==> config.mk <==
export PLATFORM = asap7
export DESIGN_NAME = cvm300_pixel_packer
export DESIGN_NICKNAME = d
export VERILOG_FILES = /design/src/rtl/cvm300_pixel_packer.sv
export SDC_FILE = /design/constraint.sdc
export NUM_CORES = 1
export LEC_CHECK = 0
export ABC_AREA = 1
export BUFFER_PORTS_ARGS = -buffer_cell BUFx2_ASAP7_75t_R
export CAP_MARGIN = 20
export CORE_AREA = 1 1 13.7 13.9
export CORNER = TC
export CTS_CLUSTER_SIZE = 24
export DETAILED_ROUTE_END_ITERATION = 10
export DIE_AREA = 0 0 14.7 14.9
export PLACE_DENSITY = 0.77
export SETUP_SLACK_MARGIN = 10.0
export SLEW_MARGIN = 20
export SYNTH_ARGS = -nofsm -noshare
export SYNTH_HDL_FRONTEND = slang
export SYNTH_SLANG_ARGS = --single-unit
==> constraint.sdc <==
# times in ps, capacitances in fF
create_clock -name clk -period 534 [get_ports clk]
set_clock_uncertainty 15 [all_clocks]
set_input_delay 26.7 -clock clk [delete_from_list [all_inputs] [get_ports clk]]
set_output_delay 26.7 -clock clk [all_outputs]
set_load 5 [all_outputs]
==> src/rtl/cvm300_pixel_packer.sv <==
// Packs the top 8 bits of four CVM300 pixels into each 32-bit USB pipe-out FIFO word.
// It also tracks undrained words so the host sees USB_ready once a full block is queued.
module cvm300_pixel_packer #(
    parameter int PIX_PER_FRAME = 316224,
    parameter int BLOCK_WORDS   = 256,
    parameter int CNT_W         = 20
) (
    input  logic        clk,
    input  logic        rst_n,
    input  logic        frame_start,
    input  logic        pix_valid,
    input  logic [9:0]  pix_data,
    input  logic        FIFO_full,
    input  logic        FIFO_BT,
    output logic        FIFO_wr_enable,
    output logic [31:0] FIFO_data_in,
    output logic        USB_ready,
    output logic        frame_done,
    output logic        overflow
);

    typedef enum logic [1:0] {IDLE, PACK, FLUSH, DONE} state_t;

    localparam logic [CNT_W-1:0] FRAME_LAST = CNT_W'(PIX_PER_FRAME - 1);
    localparam logic [CNT_W-1:0] BLOCK      = CNT_W'(BLOCK_WORDS);

    state_t           state;
    logic [1:0]       lane;
    logic [CNT_W-1:0] pix_cnt;
    logic [CNT_W-1:0] pending;
    logic [23:0]      shift_reg;

    logic             accept;
    logic             last_pix;
    logic             issue;
    logic [31:0]      word_next;
    logic [CNT_W-1:0] pending_inc;
    logic [CNT_W-1:0] pending_next;
    logic             pix_lsbs_unused;

    assign pix_lsbs_unused = ^pix_data[1:0];

    // Lane 3 bypasses the shift register, so a word can leave the cycle its last byte arrives.
    always_comb begin
        accept       = (state == PACK) && pix_valid;
        last_pix     = accept && (pix_cnt == FRAME_LAST);
        issue        = (accept && (lane == 2'd3)) || (state == FLUSH);
        word_next    = (state == FLUSH) ? {8'h00, shift_reg} : {pix_data[9:2], shift_reg};
        pending_inc  = pending + {{(CNT_W-1){1'b0}}, FIFO_wr_enable};
        pending_next = pending_inc;
        if (FIFO_BT) begin
            pending_next = (pending_inc >= BLOCK) ? (pending_inc - BLOCK) : '0;
        end
    end

    always_ff @(posedge clk or negedge rst_n) begin
        if (!rst_n) begin
            state          <= IDLE;
            lane           <= 2'd0;
            pix_cnt        <= '0;
            pending        <= '0;
            shift_reg      <= 24'h0;
            FIFO_wr_enable <= 1'b0;
            FIFO_data_in   <= 32'h0;
            USB_ready      <= 1'b0;
            frame_done     <= 1'b0;
            overflow       <= 1'b0;
        end else if (frame_start) begin
            state          <= PACK;
            lane           <= 2'd0;
            pix_cnt        <= '0;
            pending        <= '0;
            shift_reg      <= 24'h0;
            FIFO_wr_enable <= 1'b0;
            USB_ready      <= 1'b0;
            frame_done     <= 1'b0;
            overflow       <= 1'b0;
        end else begin
            FIFO_wr_enable <= 1'b0;
            pending        <= pending_next;
            USB_ready      <= (pending_next >= BLOCK);
            if (issue) begin
                if (FIFO_full) begin
                    overflow <= 1'b1;
                end else begin
                    FIFO_wr_enable <= 1'b1;
                    FIFO_data_in   <= word_next;
                end
            end
            case (state)
                PACK: begin
                    if (accept) begin
                        lane    <= lane + 2'd1;
                        pix_cnt <= pix_cnt + CNT_W'(1);
                        case (lane)
                            2'd0:    shift_reg[7:0]   <= pix_data[9:2];
                            2'd1:    shift_reg[15:8]  <= pix_data[9:2];
                            2'd2:    shift_reg[23:16] <= pix_data[9:2];
                            default: shift_reg        <= 24'h0;
                        endcase
                        if (last_pix) begin
                            state <= (lane == 2'd3) ? DONE : FLUSH;
                        end
                    end
                end
                FLUSH: begin
                    shift_reg <= 24'h0;
                    lane      <= 2'd0;
                    state     <= DONE;
                end
                DONE: begin
                    frame_done <= 1'b1;
                end
                default: begin
                end
            endcase
        end
    end

endmodule

Word level (Yosys, flattened, before mapping)
Index checks and enable logic that the tools add are counted.

cells by class
  equal/unequal tests = 12
  bitwise operators = 2
  mux-type cells = 30
  add/subtract/negate cells = 4
  reductions and logical operators = 22
  order comparisons = 2

operators with widths
  kind                     number
  $mux W20                 6
  $mux W24                 2
  $pmux W24 S2             1
  $pmux W8 S2              3
  $ge A20 B9 Y1 const B    2
  $mux W32                 1
  $add A20 B1 Y20          1
  $add A20 B1 Y20 const B  1
  $eq A20 B19 Y1 const B   1
  $sub A20 B9 Y20 const B  1
  $ne A3 B3 Y1 const B     5
  $reduce_and A3 Y1        5
  $mux W1                  10
  $mux W2                  5
  $reduce_bool A2 Y1       5
  $eq A2 B2 Y1 const B     4
  $pmux W2 S2              2
  $reduce_and A2 Y1        3
  $reduce_or A2 Y1         3
  $eq A2 B1 Y1 const B     2
  $logic_and A1 B1 Y1      3
  $reduce_bool A3 Y1       1
  $add A2 B1 Y2 const B    1
  $logic_not A2 Y1         1
  other kinds (2)          3

storage, ports and cells
  input port bits = 16
  flip-flop bits (word level) = 104
  output and inout port bits = 36
  logic and storage cells = 84

Logic depth before layout (Yosys ltp)
Gate-level depths: netlist (run 1).

  depth in word-level cells = 7
  depth in mapped cells = 14
  depth with buffers taken out = 14

Least setup slack after synthesis (run 1)
No wires, ideal clock.

  kind = register -> register
  from = reg FIFO_wr_enable
  to = reg pending[2]
  slack = 115.4 ps
  setup time = 21.1 ps
  required time = 497.9 ps
  stages on the path, launching flop included = 13
  arrival time = 382.5 ps
  path buffers = 1
  period minus slack after synthesis = 418.6 ps
  cells stage by stage = DFFASRHQNx1 NOR2x2 NAND2x2 NOR2x2 NAND2x2 INVx3 NAND2x2 XNOR2x2 NAND3x1 OAI21x1 INVx4 BUFx3 AND3x1

between the ends
  longest elaborated chain between the ends = 5
  elaborated cells between the ends (all ways) = 6
  those cells by class = 2 x add/sub; 1 x order compare; 3 x mux

RTL lines
  what                                              RTL line  RTL
  from (decl)                                       15        output logic FIFO_wr_enable,
  from (signal assigned)                            63        FIFO_wr_enable <= 1'b0;
  from (signal assigned)                            74        FIFO_wr_enable <= 1'b0;
  from (signal assigned)                            79        FIFO_wr_enable <= 1'b0;
  $add A20 B1 Y20 (*)                               49        pending_inc = pending + {{(CNT_W-1){1'b0}}, FIFO_wr_enable};
  $sub A20 B9 Y20 or $ge A20 B9 Y1 (tied branches)  52        pending_next = (pending_inc >= BLOCK) ? (pending_inc - BLOCK) : '0;
  $mux W20                                          52
  $mux W20 (*)                                      51        if (FIFO_BT) begin
  $mux W20 (*)                                      68        end else if (frame_start) begin
  to (signal assigned)                              80        pending <= pending_next;
  to (decl)                                         30        logic [CNT_W-1:0] pending;

Every way passes the cells marked *; elsewhere a longest branch is shown, timed or not.
A chain may end at the register's enable or synchronous reset.

Worst setup path after layout (run 1)
  from = reg FIFO_wr_enable
  to = reg USB_ready

between the ends
  longest elaborated chain between the ends = 6
  elaborated cells between the ends (all ways) = 7
  those cells by class = 2 x add/sub; 2 x order compare; 3 x mux

RTL lines
  what                                              RTL line  RTL
  $add A20 B1 Y20 (*)                               49
  $sub A20 B9 Y20 or $ge A20 B9 Y1 (tied branches)  52
  $mux W20                                          52
  $mux W20 (*)                                      51
  $ge A20 B9 Y1 (*)                                 81        USB_ready <= (pending_next >= BLOCK);
  $mux W1 (*)                                       68
  to (signal assigned)                              81
  to (decl)                                         17        output logic USB_ready,

Marks and branches as above.

==> run summary, run 1 <==
The run finished with clean final reports. Measured along the x axis, the die boundary spans 14.7 um. Summing every instance area after synthesis gives 80.3 um2.

The remaining design rule violation count came out at 0. For the detailed-router iteration count before antenna repair, the log shows 4. Level count of the clock H-tree: 3. The critical setup path kind was flop to flop. Area growth from synthesis to layout: 17.4%. The later pin in the worst-skew pair is clocked with a latency of 67 ps. Summed over all cells, the static leakage comes to 60.8 nW. The tightest min-delay check is of the input pin to flop type. The logs give 0.0226 for the fraction of M4 tracks used by global routing and 1 for the number of synthesis warnings. Static timing analysis puts the maximum clock frequency at 2200 MHz. TritonCTS built the clock tree. The most used routing layer was M2. The share of flip-flops with an asynchronous set or reset after synthesis works out to 1.00. Entering global routing, the biggest net connects 80 pins. 0 antenna diodes ended up in the layout. The final-report hold violation count was 0. Dividing the detail-routed via count by the number of cells gives 6.30.

The run gives 5031 as the via count of the first global-routing pass. The die covers 219 um2. The post-CTS repair timing setup buffer count is 0, and the floorplan row count is 47. The post-synthesis share of cell area spent on full adders, half adders and majority gates came out at 0. By area, the combinational part of the netlist is dominated by simple AND/OR/NAND/NOR gates. No sink is reached through more buffers than the 2 on the longest clock path. The initial standard-cell utilization of the core was 0.501. In this run the vertical extent of the chip is 14.9 um.

The final routed wire length divided by cell count came out at 1.63 um. The tools report the total routed wirelength as 1390 um. For this block, the initial DRC count from the detailed router was 142. Final hold analysis gives a worst-case slack of 8.84 ps. The most common flop cell mapped by yosys is DFFASRHQNx1. In this run the clock root is driven by a BUFx4. For the share of the core filled with cells in the final layout, the log shows 0.588.

After layout, the design draws a total of 587 uW. VDD sags by at most 2.41 mV. Number of violations of the max-capacitance limit: 0.

Headroom to the max-slew limit: 0.517. In this run, CTS created clock tree buffers numbering 9. At the end of the flow, the number of nets in the layout was 766. The share of cells above drive strength 1 was 0.191; the clock slew at the register clock pins of the worst setup and hold paths was 30 ps. Synthesis instantiated 34 different standard cells from the library. The quantity of I/O buffers inserted on ports was 49; the number of max-slew violations in the final report was 0. The largest total area in the synthesized netlist belongs to DFFASRHQNx1. The number of top-level pins is 52. The minimum clock period was 454 ps; the register bit total from synthesis was 104. The logs give 0.491 for the sequential cell area fraction in the yosys report and 0.167 for the M3 track demand over resource in global routing.

Kind of start point of the critical path: a flop. Simple-gate portion of the synthesized area: 0.285. The run gives 0.0811 as the overall track demand over capacity in global routing. The global-route track usage on M2 was 0.185. The area fraction of the dominant cell type after synthesis was 0.491. For the pin with the worst max-slew slack, the measured transition is 155 ps. The number of nets still failing antenna checks after routing was 0; the fill cell instance count of the final layout was 827.

Adding up every negative setup slack in the final design gives 0 ps. Xor and xnor fraction of the mapped netlist area: 0.0142. Of all nets on the critical path, the largest fanout is 13. The worst setup path is captured at a flop. Counting every sink on the clock net gives 104. The tools report the post-detailed-placement half-perimeter wirelength as 995 um. In the post-synthesis netlist, the biggest area contributors are DFFASRHQNx1 (49%), NOR2x1 (8.7%), NAND2x1 (6.4%).

STA puts the critical path data required time at 569 ps. A synthesized cell averages 0.139 um2. In this run the standard cell core region covers 160 um2.

The leftover overflow at the end of global routing came out at 0. The run gives 488 ps as the critical path arrival. For the gate count after technology mapping, the log shows 577. Global placer's final weighted congestion: 0.560. In the final layout, flip-flops and latches occupy 39.4 um2. Summing over every cut layer, the via total after detailed routing is 5350.

The multi-input combinational cells in the finished layout cover a total of 35.4 um2. The share of the cycle needed by the critical path after routing was 0.850; the number of flip-flops in the largest register was 32. Setup repair after global routing left no endpoint under its margin. The synthesized-area fraction occupied by ao, oa, aoi and oai cells is 0.142, and the final-report setup violation count is 0. In this run the power density over the cells is 6220 mW/mm2. Global-route wire length before repair: 2330 um.
[cells in the final DEF (no fill, tap or decap), drive strengths merged, types with 10 or more instances in the layout]
master / synthesis / layout
AND2: 16 / 16
AND3: 31 / 31
AO21: 42 / 42
AOI21: 15 / 15
BUF: 15 / 87
DFFASRHQN: 104 / 104
INV: 96 / 99
NAND2: 64 / 64
NOR2: 87 / 87
OA21: 10 / 10
OAI21: 34 / 34
OR3: 31 / 31
TIEHI: 1 / 104
[metrics by stage]
stage / instance area [um2] / std cells / worst slack (ps)
final: 94.3 / 849 / 80.4
after CTS: 93.3 / 842 / 80.3
after detailed placement: 90.4 / 811 / 83.4
after global routing: 94.3 / 849 / 60.4
after global placement: 90.4 / 811 / 87.9
after floorplan: 84.8 / 680 / 115
[what timing repair did]
action / 4_1_cts / 5_1_grt
resized for setup: 0 / 0
endpoints found under the hold margin: 109 / 25
hold buffers: 15 / 5
[cell families after synthesis]
group / Yosys count
other: 1
flip-flops: 104
XOR/XNOR: 7
AND/OR/NAND/NOR: 246
buffers and inverters: 111
AO/OA/AOI/OAI: 108
[layer usage]
metal  routed length, um  vias to the layer above  part of all wire
M7                     0                        -                 0
M6                     0                        0                 0
M5                    39                        0             0.028
M4                   119                       45             0.086
M3                   712                      247              0.51
M2                   513                     2997              0.37
M1                     -                     2061                 -
[power breakdown]
part | total [mW] | internal (mW) | switching [mW]
Sequential | 0.213 | 0.192 | 0.0205
Clock | 0.134 | 0.0584 | 0.0757
Combinational | 0.240 | 0.0884 | 0.152
[path summary, 6_finish.rpt]
check,start,to,slack (ps),cells past startpoint
max,FIFO_wr_enable$_DFF_PN0_,USB_ready$_DFF_PN0_,80,14
min,pix_data[7],shift_reg[13]$_DFFE_PN0P_,9,5
max reg2reg,FIFO_wr_enable$_DFF_PN0_,USB_ready$_DFF_PN0_,80,14
min reg2reg,shift_reg[11]$_DFFE_PN0P_,shift_reg[11]$_DFFE_PN0P_,42,1
max in group asynchronous,rst_n,FIFO_data_in[12]$_DFFE_PN0P_,369,8
min in group asynchronous,rst_n,pending[16]$_DFF_PN0_,13,6
[cell usage after synthesis, types with 2 or more instances]
cell type and number:
XOR2x2 3, AOI211x1 2, NAND3x1 4, OR3x1 31
OR4x1 2, OR2x2 3, OAI21x1 34, OA211x2 3
INVx1 93, NAND2x2 5, AND4x1 4, XNOR2x2 3
NOR2x2 7, AO21x1 41, NAND2x1 59, BUFx2 14
AND2x2 15, DFFASRHQNx1 104, AND3x1 31, AOI21x1 15
NOR3x1 3, NOR2x1 80, OA21x2 10
[layout make-up]
type | count | area share
tie cells | 104 | 0.0482
multi-input cells | 361 | 0.376
clock buffers | 13 | 0.0170
inverters | 96 | 0.0455
clock inverters | 3 | 0.00263
flip-flops and latches | 104 | 0.418
well taps | 94 | 0.0291
repair buffers | 74 | 0.0637
[worst max-delay path: stages, from the launching register on]
cell and delay, ps:
DFFASRHQNx1 81, NOR2x2 25, NAND2x2 30, NOR2x2 33, NAND2x2 32, INVx3 15, NAND2x2 14, NAND2x1 14
INVx2 12, NOR2x2 15, NAND3x1 19, OAI21x1 47, INVx4 42, OAI21x1 19, NAND2x1 15
No activity file was read; power rests on OpenSTA's default activity.
==> run 2: changes to the inputs <==
--- a/config.mk
+++ b/config.mk
@@ -13,7 +13,7 @@
 export CTS_CLUSTER_SIZE = 24
 export DETAILED_ROUTE_END_ITERATION = 10
 export DIE_AREA = 0 0 14.7 14.9
-export PLACE_DENSITY = 0.77
+export PLACE_DENSITY = 0.79
 export SETUP_SLACK_MARGIN = 10.0
 export SLEW_MARGIN = 20
 export SYNTH_ARGS = -nofsm -noshare
==> constraint.sdc (replaced) <==
# times in ps, capacitances in fF
create_clock -name clk -period 400 [get_ports clk]
set_clock_uncertainty 15 [all_clocks]
set_input_delay 20 -clock clk [delete_from_list [all_inputs] [get_ports clk]]
set_output_delay 20 -clock clk [all_outputs]
set_load 5 [all_outputs]
==> run 2 against run 1 <==
  * The run now ends with negative hold slack unresolved
  * Sequential power rose by 33%
  * Critical path type unchanged
  * Count of clock-buffer cells in the layout fell by 1
  * Fmax rose by 16%
  * Die area did not move
  * Register-to-register slack got worse by 71 ps
  * Non-clock buffer count rose by 49
  * Worst setup slack got worse by 71 ps
  * Via count rose by 4.7%
==> run summary, run 2 (synthesized netlist as in run 1, its figures left out) <==
The launch instance of the worst register-to-register path was pending[2]$_DFF_PN0_. The slowest library cell on the worst path is DFFASRHQNx1. The run gives 0.457 as the share of total power in combinational logic. Internal power comes to 470 uW.

The tools report the number of violations of the max-capacitance limit as 0. The worst-margin pin slew is 287 ps, and the number of top-level pins is 52. The repair_antennas step left the layout with diodes totalling 0.

In the routed design, unresolved DRC markers number 0. The die footprint was 219 um2. The share of cells above drive strength 1 works out to 0.251. The number of max-slew violations in the final report was 0; the maximum single-stage delay on the critical path was 75 ps. At the worst endpoint, the arrival time is 424 ps. Fraction of power consumed by sequential logic: 0.346. For the pin count of the biggest net entering global routing, the log shows 105.

The worst-case IR drop observed on VDD is 3.10 mV. In this run the worst hold path is classified as input pin to asynchronous set/reset pin. Setup violations remaining at the end of the flow were counted as 0. The share of total power in the clock network was 0.197.

The logs give 3 for the final-report hold violation count and 39.4 um2 for the total area of sequential cells. The final reports fail on negative hold slack. The minimum clock period is 391 ps.

After detailed routing, the average wire length per cell comes to 1.59 um. The detailed-router iteration count before antenna repair was 3; the vertical extent of the die was 14.9 um. Timing-limited maximum frequency: 2560 MHz.

The global-route wire length before repair is 2380 um. The kind of start point of the critical path was a flop. The flow ran to the end, but the final reports show violations. The summed negative setup slack over all endpoints is 0 ps. The run gives 2 as the deepest clock path buffer count.

The area growth from synthesis to layout was 23.1%; the first-iteration detailed-routing DRC count was 137. In this run the register-to-register setup slack is 9 ps. Setup repair after global routing could not meet its margin everywhere. The category of the worst setup path capture point was a flop. TritonCTS built the clock tree. Measured in cells, the most critical reg-to-reg path has a length of 14. The clock net in this run drives a total of 104 sinks. The required time at the worst-slack endpoint was 434 ps; the net switching power of the design was 352 uW.

Critical setup path kind: flop to flop. The reported leakage power is 69.3 nW. The later pin in the worst-skew pair is clocked with a latency of 67 ps. The areal power density over the cells was 8320 mW/mm2; the fraction of power spent switching nets was 0.428. In this run the critical register-to-register path is captured at USB_ready$_DFF_PN0_.

CTS placed an instance of BUFx4 at the clock tree root. The floorplan has 47 rows. The register with the most flip-flops in the layout has 32 of them.

The routed design has 1430 um of wire. Once detailed placement completed, the half-perimeter wirelength came to 1020 um. In this run the horizontal extent of the chip is 14.7 um. The quantity of I/O buffers inserted on ports was 49; the post-route worst hold slack was -7.90 ps. The tools report the fill cell instance count of the final layout as 780. The via count of the first global-routing pass was 5270; the largest fanout of any net on the critical path was 6. For the placeable core area, the log shows 160 um2. Using the TritonRoute via totals, the vias-per-cell ratio works out to 6.23. The initial standard-cell utilization of the core is 0.501. Routability-driven placement finished with a final weighted congestion of 0.562. Summing all multi-input logic gate instances after layout gives 35.9 um2. For the overall track demand over capacity in global routing, the log shows 0.0817. In the layout the commonest cells are DFFASRHQNx1 (104), TIEHIx1 (104), INVx1 (91), NOR2x1 (78), BUFx2 (73).

TritonCTS created 9 clock buffers. The share of the cycle needed by the critical path after routing was 0.976; the number of nets in the layout was 816. Traced cell by cell, the critical path runs through NOR2x2 -> NAND2x2 -> NOR2x2 -> BUFx3 -> AOI21x1 -> OAI21x1 -> INVx2 -> NAND3x2 -> INVx2 -> NAND2x2 -> XOR2x2 -> OAI21x1 -> NOR2x1 -> NAND2x1.

The headroom to the max-slew limit came out at 0.102. Summed over all layers, the global routing overflow is 0. The H-tree was split into 3 levels. Overall via count from detail_route: 5599. Clock-pin slew was measured on the worst setup and hold paths at 30 ps.

In this run the remaining antenna-violating nets after routing total 0.
[run 2: cell types whose count changed in the layout (fill, tap and decap cells not counted), sizes merged]
cell / change
CKINVDC: +1
BUF: +48
[run 2: worst max-delay path by stage]
stage	from	to	slack, ps
floorplan	FIFO_wr_enable$_DFF_PN0_	pending[2]$_DFF_PN0_	-9
global placement	pending[1]$_DFF_PN0_	USB_ready$_DFF_PN0_	7
detailed placement	pending[1]$_DFF_PN0_	USB_ready$_DFF_PN0_	-2
CTS	pending[2]$_DFF_PN0_	USB_ready$_DFF_PN0_	9
global route	pending[2]$_DFF_PN0_	USB_ready$_DFF_PN0_	1
finish	pending[2]$_DFF_PN0_	USB_ready$_DFF_PN0_	9
[run 2: what timing repair did]
action,4_1_cts,5_1_grt
setup buffers,16,11
endpoints found under the hold margin,146,8
gates cloned,1,0
pin swaps,16,19
endpoints found under the setup margin,15,20
gates resized for setup,5,4
hold buffers,19,4
[run 2: final cells by class]
cell class | instances | share of cell area
Timing Repair Buffer | 123 | 0.102
Tap cell | 94 | 0.0277
Clock inverter | 3 | 0.00531
Sequential cell | 104 | 0.399
Multi-Input combinational cell | 361 | 0.364
Clock buffer | 12 | 0.0125
Timing Repair inverter | 1 | 0.000590
Inverter | 96 | 0.0437
Tie cell | 104 | 0.0460
[run 2: metal layers]
layer,part of all wire,track usage,wire length [um]
M7,0,0,0
M6,0,0,0
M5,0.024,0.0214,34
M4,0.088,0.0187,126
M3,0.52,0.169,748
M2,0.36,0.189,521
[run 2: worst max-delay path: cells and delay by family (launching register included)]
kind / cells / cell delay, ps
compound gates: 3 / 54
xor+xnor: 1 / 31
buf+inv: 3 / 62
flops: 1 / 75
simple gates: 7 / 132
[run 2: power by group through the flow]
stage	Combinational [mW]	Clock [mW]	Sequential, mW
global placement	0.320	0	0.291
CTS	0.358	0.163	0.285
detailed placement	0.325	0	0.292
floorplan	0.273	0	0.288
finish	0.376	0.162	0.284
global route	0.391	0.172	0.286
[run 2: through the flow]
step	utilization	setup WS (ps)	cell area, um2	instances	power, mW
detailed placement	0.577	-1.85	92.5	832	0.617
floorplan	-	-9.01	85.0	680	0.561
finish	0.617	9.41	98.9	898	0.822
CTS	0.607	8.81	97.3	883	0.806
global placement	0.577	6.55	92.5	832	0.612
global route	0.617	1.05	98.9	898	0.849
==> run 3: changes to the inputs <==
--- a/config.mk
+++ b/config.mk
@@ -6,14 +6,14 @@
 export NUM_CORES = 1
 export LEC_CHECK = 0
 export ABC_AREA = 1
-export BUFFER_PORTS_ARGS = -buffer_cell BUFx2_ASAP7_75t_R
 export CAP_MARGIN = 20
 export CORE_AREA = 1 1 13.7 13.9
 export CORNER = TC
 export CTS_CLUSTER_SIZE = 24
 export DETAILED_ROUTE_END_ITERATION = 10
 export DIE_AREA = 0 0 14.7 14.9
-export PLACE_DENSITY = 0.79
+export DONT_BUFFER_PORTS = 1
+export PLACE_DENSITY = 0.76
 export SETUP_SLACK_MARGIN = 10.0
 export SLEW_MARGIN = 20
 export SYNTH_ARGS = -nofsm -noshare
==> run 3 against run 2 <==
  * The run now ends clean
  * Sequential cell count did not move
  * Die area stayed put
  * Design area down 2.3%
  * Clock power hardly changed
  * Core utilization is 1.4 points lower
  * Sequential power about the same
  * Critical path type unchanged
  * Highest routed layer unchanged
==> run summary, run 3 (synthesized netlist as in run 1, its figures left out) <==
Before CTS, the worst setup slack after placement is -0.353 ps. The tools report the final-report hold violation count as 0. Of all nets on the critical path, the largest fanout is 4. The timing-limited maximum frequency came out at 2580 MHz.

The post-route worst hold slack is 8.12 ps. The run gives 797 as the fill cell instance count of the final layout. The flow ran to the end, and the final reports show no timing, DRC or antenna violations.

The library cells used most frequently in the layout, excluding fill and tap cells, are DFFASRHQNx1 (104), TIEHIx1 (104), INVx1 (90), NOR2x1 (80), NAND2x1 (56). Number of nets in the layout: 788. The M2 layer wirelength in the final routing is 515 um, and the reported leakage power is 65.9 nW. The tree is rooted in a BUFx4.

The placeable core area is 160 um2, and the final routed wire length divided by cell count is 1.65 um. Summing all placed instances gives a cell area of 89.1 um2. The areal power density over the cells came out at 8220 mW/mm2. The die is 14.9 um tall. CTS saw 104 sinks. The number of antenna diodes in the final layout is 0. The leftover overflow at the end of global routing was 0; the initial standard-cell utilization of the core was 0.501. For the share of the core filled with cells in the final layout, the log shows 0.602.

The number of max-slew violations in the final report is 0. The slowest library cell on the worst path was DFFASRHQNx1. Setup repair after global routing could not meet its margin everywhere. Once placement completed, the tool counted placed cells totaling 787. The worst setup path is launched from a flop. The finished layout holds 870 standard cells, fillers aside.

By instance count, the cell type seen most on the critical path is NOR2x1. The area growth from synthesis to layout was 20.3%; the maximum single-stage delay on the critical path was 71 ps. The number of buffers inserted during clock tree synthesis came out at 9. Once routing completed, OpenROAD measured the worst setup slack at 12.8 ps. TritonCTS built the clock tree.

In the final layout, the multi-input gates occupy 35.8 um2. The deepest clock path buffer count is 2. Data on the critical path is required at its endpoint by 434 ps. The detailed-router iteration count before antenna repair is 4. The quantity of I/O buffers inserted on ports was 0; the total routed wirelength was 1430 um. The detailed router finished its first iteration with 136 violations. The headroom to the max-slew limit is 0.386. Share of the cycle needed by the critical path after routing: 0.968. The run gives 3 as the level count of the clock H-tree.

The floorplan has 47 rows. The M4 wire length came out at 120 um. Using the TritonRoute via totals, the vias-per-cell ratio works out to 6.25. The first global-routing pass estimated 2360 um of wire. The total area of sequential cells came out at 39.4 um2.

The critical path is of the flop to flop type. The pin count of the biggest net entering global routing came out at 105. After detailed routing, the number of remaining DRC violations is 0. The congestion estimate from routability-driven global placement came to 0.543.

For the pin with the worst max-slew slack, the measured transition is 197 ps. For the post-detailed-placement half-perimeter wirelength, the log shows 991 um. The share of cells above drive strength 1 was 0.222; the overall track demand over capacity in global routing was 0.0816. The number of flip-flops in the largest register was 32; the final-report setup violation count was 0. The clock slew at the register clock pins of the worst setup and hold paths was 31 ps. The critical path arrival was 421 ps. The number of top-level pins was 52; the width of the die was 14.7 um.

The overall via count from detail_route was 5435. The worst min-delay path class was input pin to flop. IR analysis of the VDD net gives a maximum drop of 2.39 mV. The worst setup path is captured at a flop. The detail route stage leaves a number of antenna-violating nets equal to 0. In this run the register-to-register setup slack is 13 ps. The signal on the critical path passes through NOR2x2 -> NAND2x2 -> BUFx6f -> NOR2x2 -> AND2x4 -> NOR2x1 -> NOR2x1 -> NAND3x2 -> INVx2 -> NAND2x2 -> XOR2x2 -> OAI21x1 -> NOR2x1 -> NAND2x1.

Max-cap violations in this run came to 0. The tools report the cell area after layout as 96.6 um2. The logs give 67 ps for the clock latency of the later-clocked register in the worst-skew pair and 5103 for the via count of the first global-routing pass. Wire segments on M3 add up to 747 um in the final route. The die covers 219 um2.

The routed design could run at a clock period as short as 387 ps.
==> run 3: path summary, 6_finish.rpt <==
check / cells past startpoint / from / to
worst min-delay path: 5 / FIFO_full / overflow$_DFFE_PN0P_
worst min register to register: 1 / shift_reg[8]$_DFFE_PN0P_ / shift_reg[8]$_DFFE_PN0P_
worst max-delay path: 14 / pending[1]$_DFF_PN0_ / USB_ready$_DFF_PN0_
max in group asynchronous: 5 / rst_n / pix_cnt[14]$_DFFE_PN0P_
min in group asynchronous: 5 / rst_n / pending[4]$_DFF_PN0_
worst max register to register: 14 / pending[1]$_DFF_PN0_ / USB_ready$_DFF_PN0_
==> run 3: final cells by class <==
cell class              instances  share of cell area
repair inverters                1            0.000604
flip-flops and latches        104               0.408
clock buffers                  10              0.0113
tie cells                     104              0.0471
inverters                      96              0.0448
well taps                      94              0.0284
clock inverters                 5             0.00740
repair buffers                 95              0.0815
multi-input cells             361               0.371
==> run 3: through the flow <==
stage	TNS [ps]	total power, mW
CTS	0	0.778
detailed placement	-0.353	0.599
floorplan	-67.8	0.561
finish	0	0.794
global route	-4.01	0.822
global placement	0	0.594
==> run 3: layer usage <==
| layer | GRT usage | vias up | share of wire |
|---|---|---|---|
| M7 | 0 | - | 0 |
| M6 | 0 | 0 | 0 |
| M5 | 0.0236 | 0 | 0.034 |
| M4 | 0.0160 | 45 | 0.084 |
| M3 | 0.170 | 293 | 0.52 |
| M2 | 0.188 | 2994 | 0.36 |
| M1 | - | 2103 | - |
==> run 3: what timing repair did <==
action | in CTS | in global routing
setup buffers | 5 | 10
pin swaps | 5 | 24
endpoints found under the hold margin | 182 | 10
cloned | 0 | 1
hold buffers | 51 | 2
setup endpoints to repair | 2 | 14
==> run 3: critical path, delay by kind of cell (launching register included) <==
kind	cells	cell delay (ps)
DFF	1	71
buffers and inverters	2	37
AOI/OAI and AO/OA	1	16
and+or+nand+nor	10	196
xor gates and xnor gates	1	31
==> run 3: power breakdown <==
group | leakage, nW | switching, mW | internal [mW]
combinational | 48.5 | 0.213 | 0.134
sequential | 15.5 | 0.0277 | 0.256
clock | 1.92 | 0.106 | 0.0571
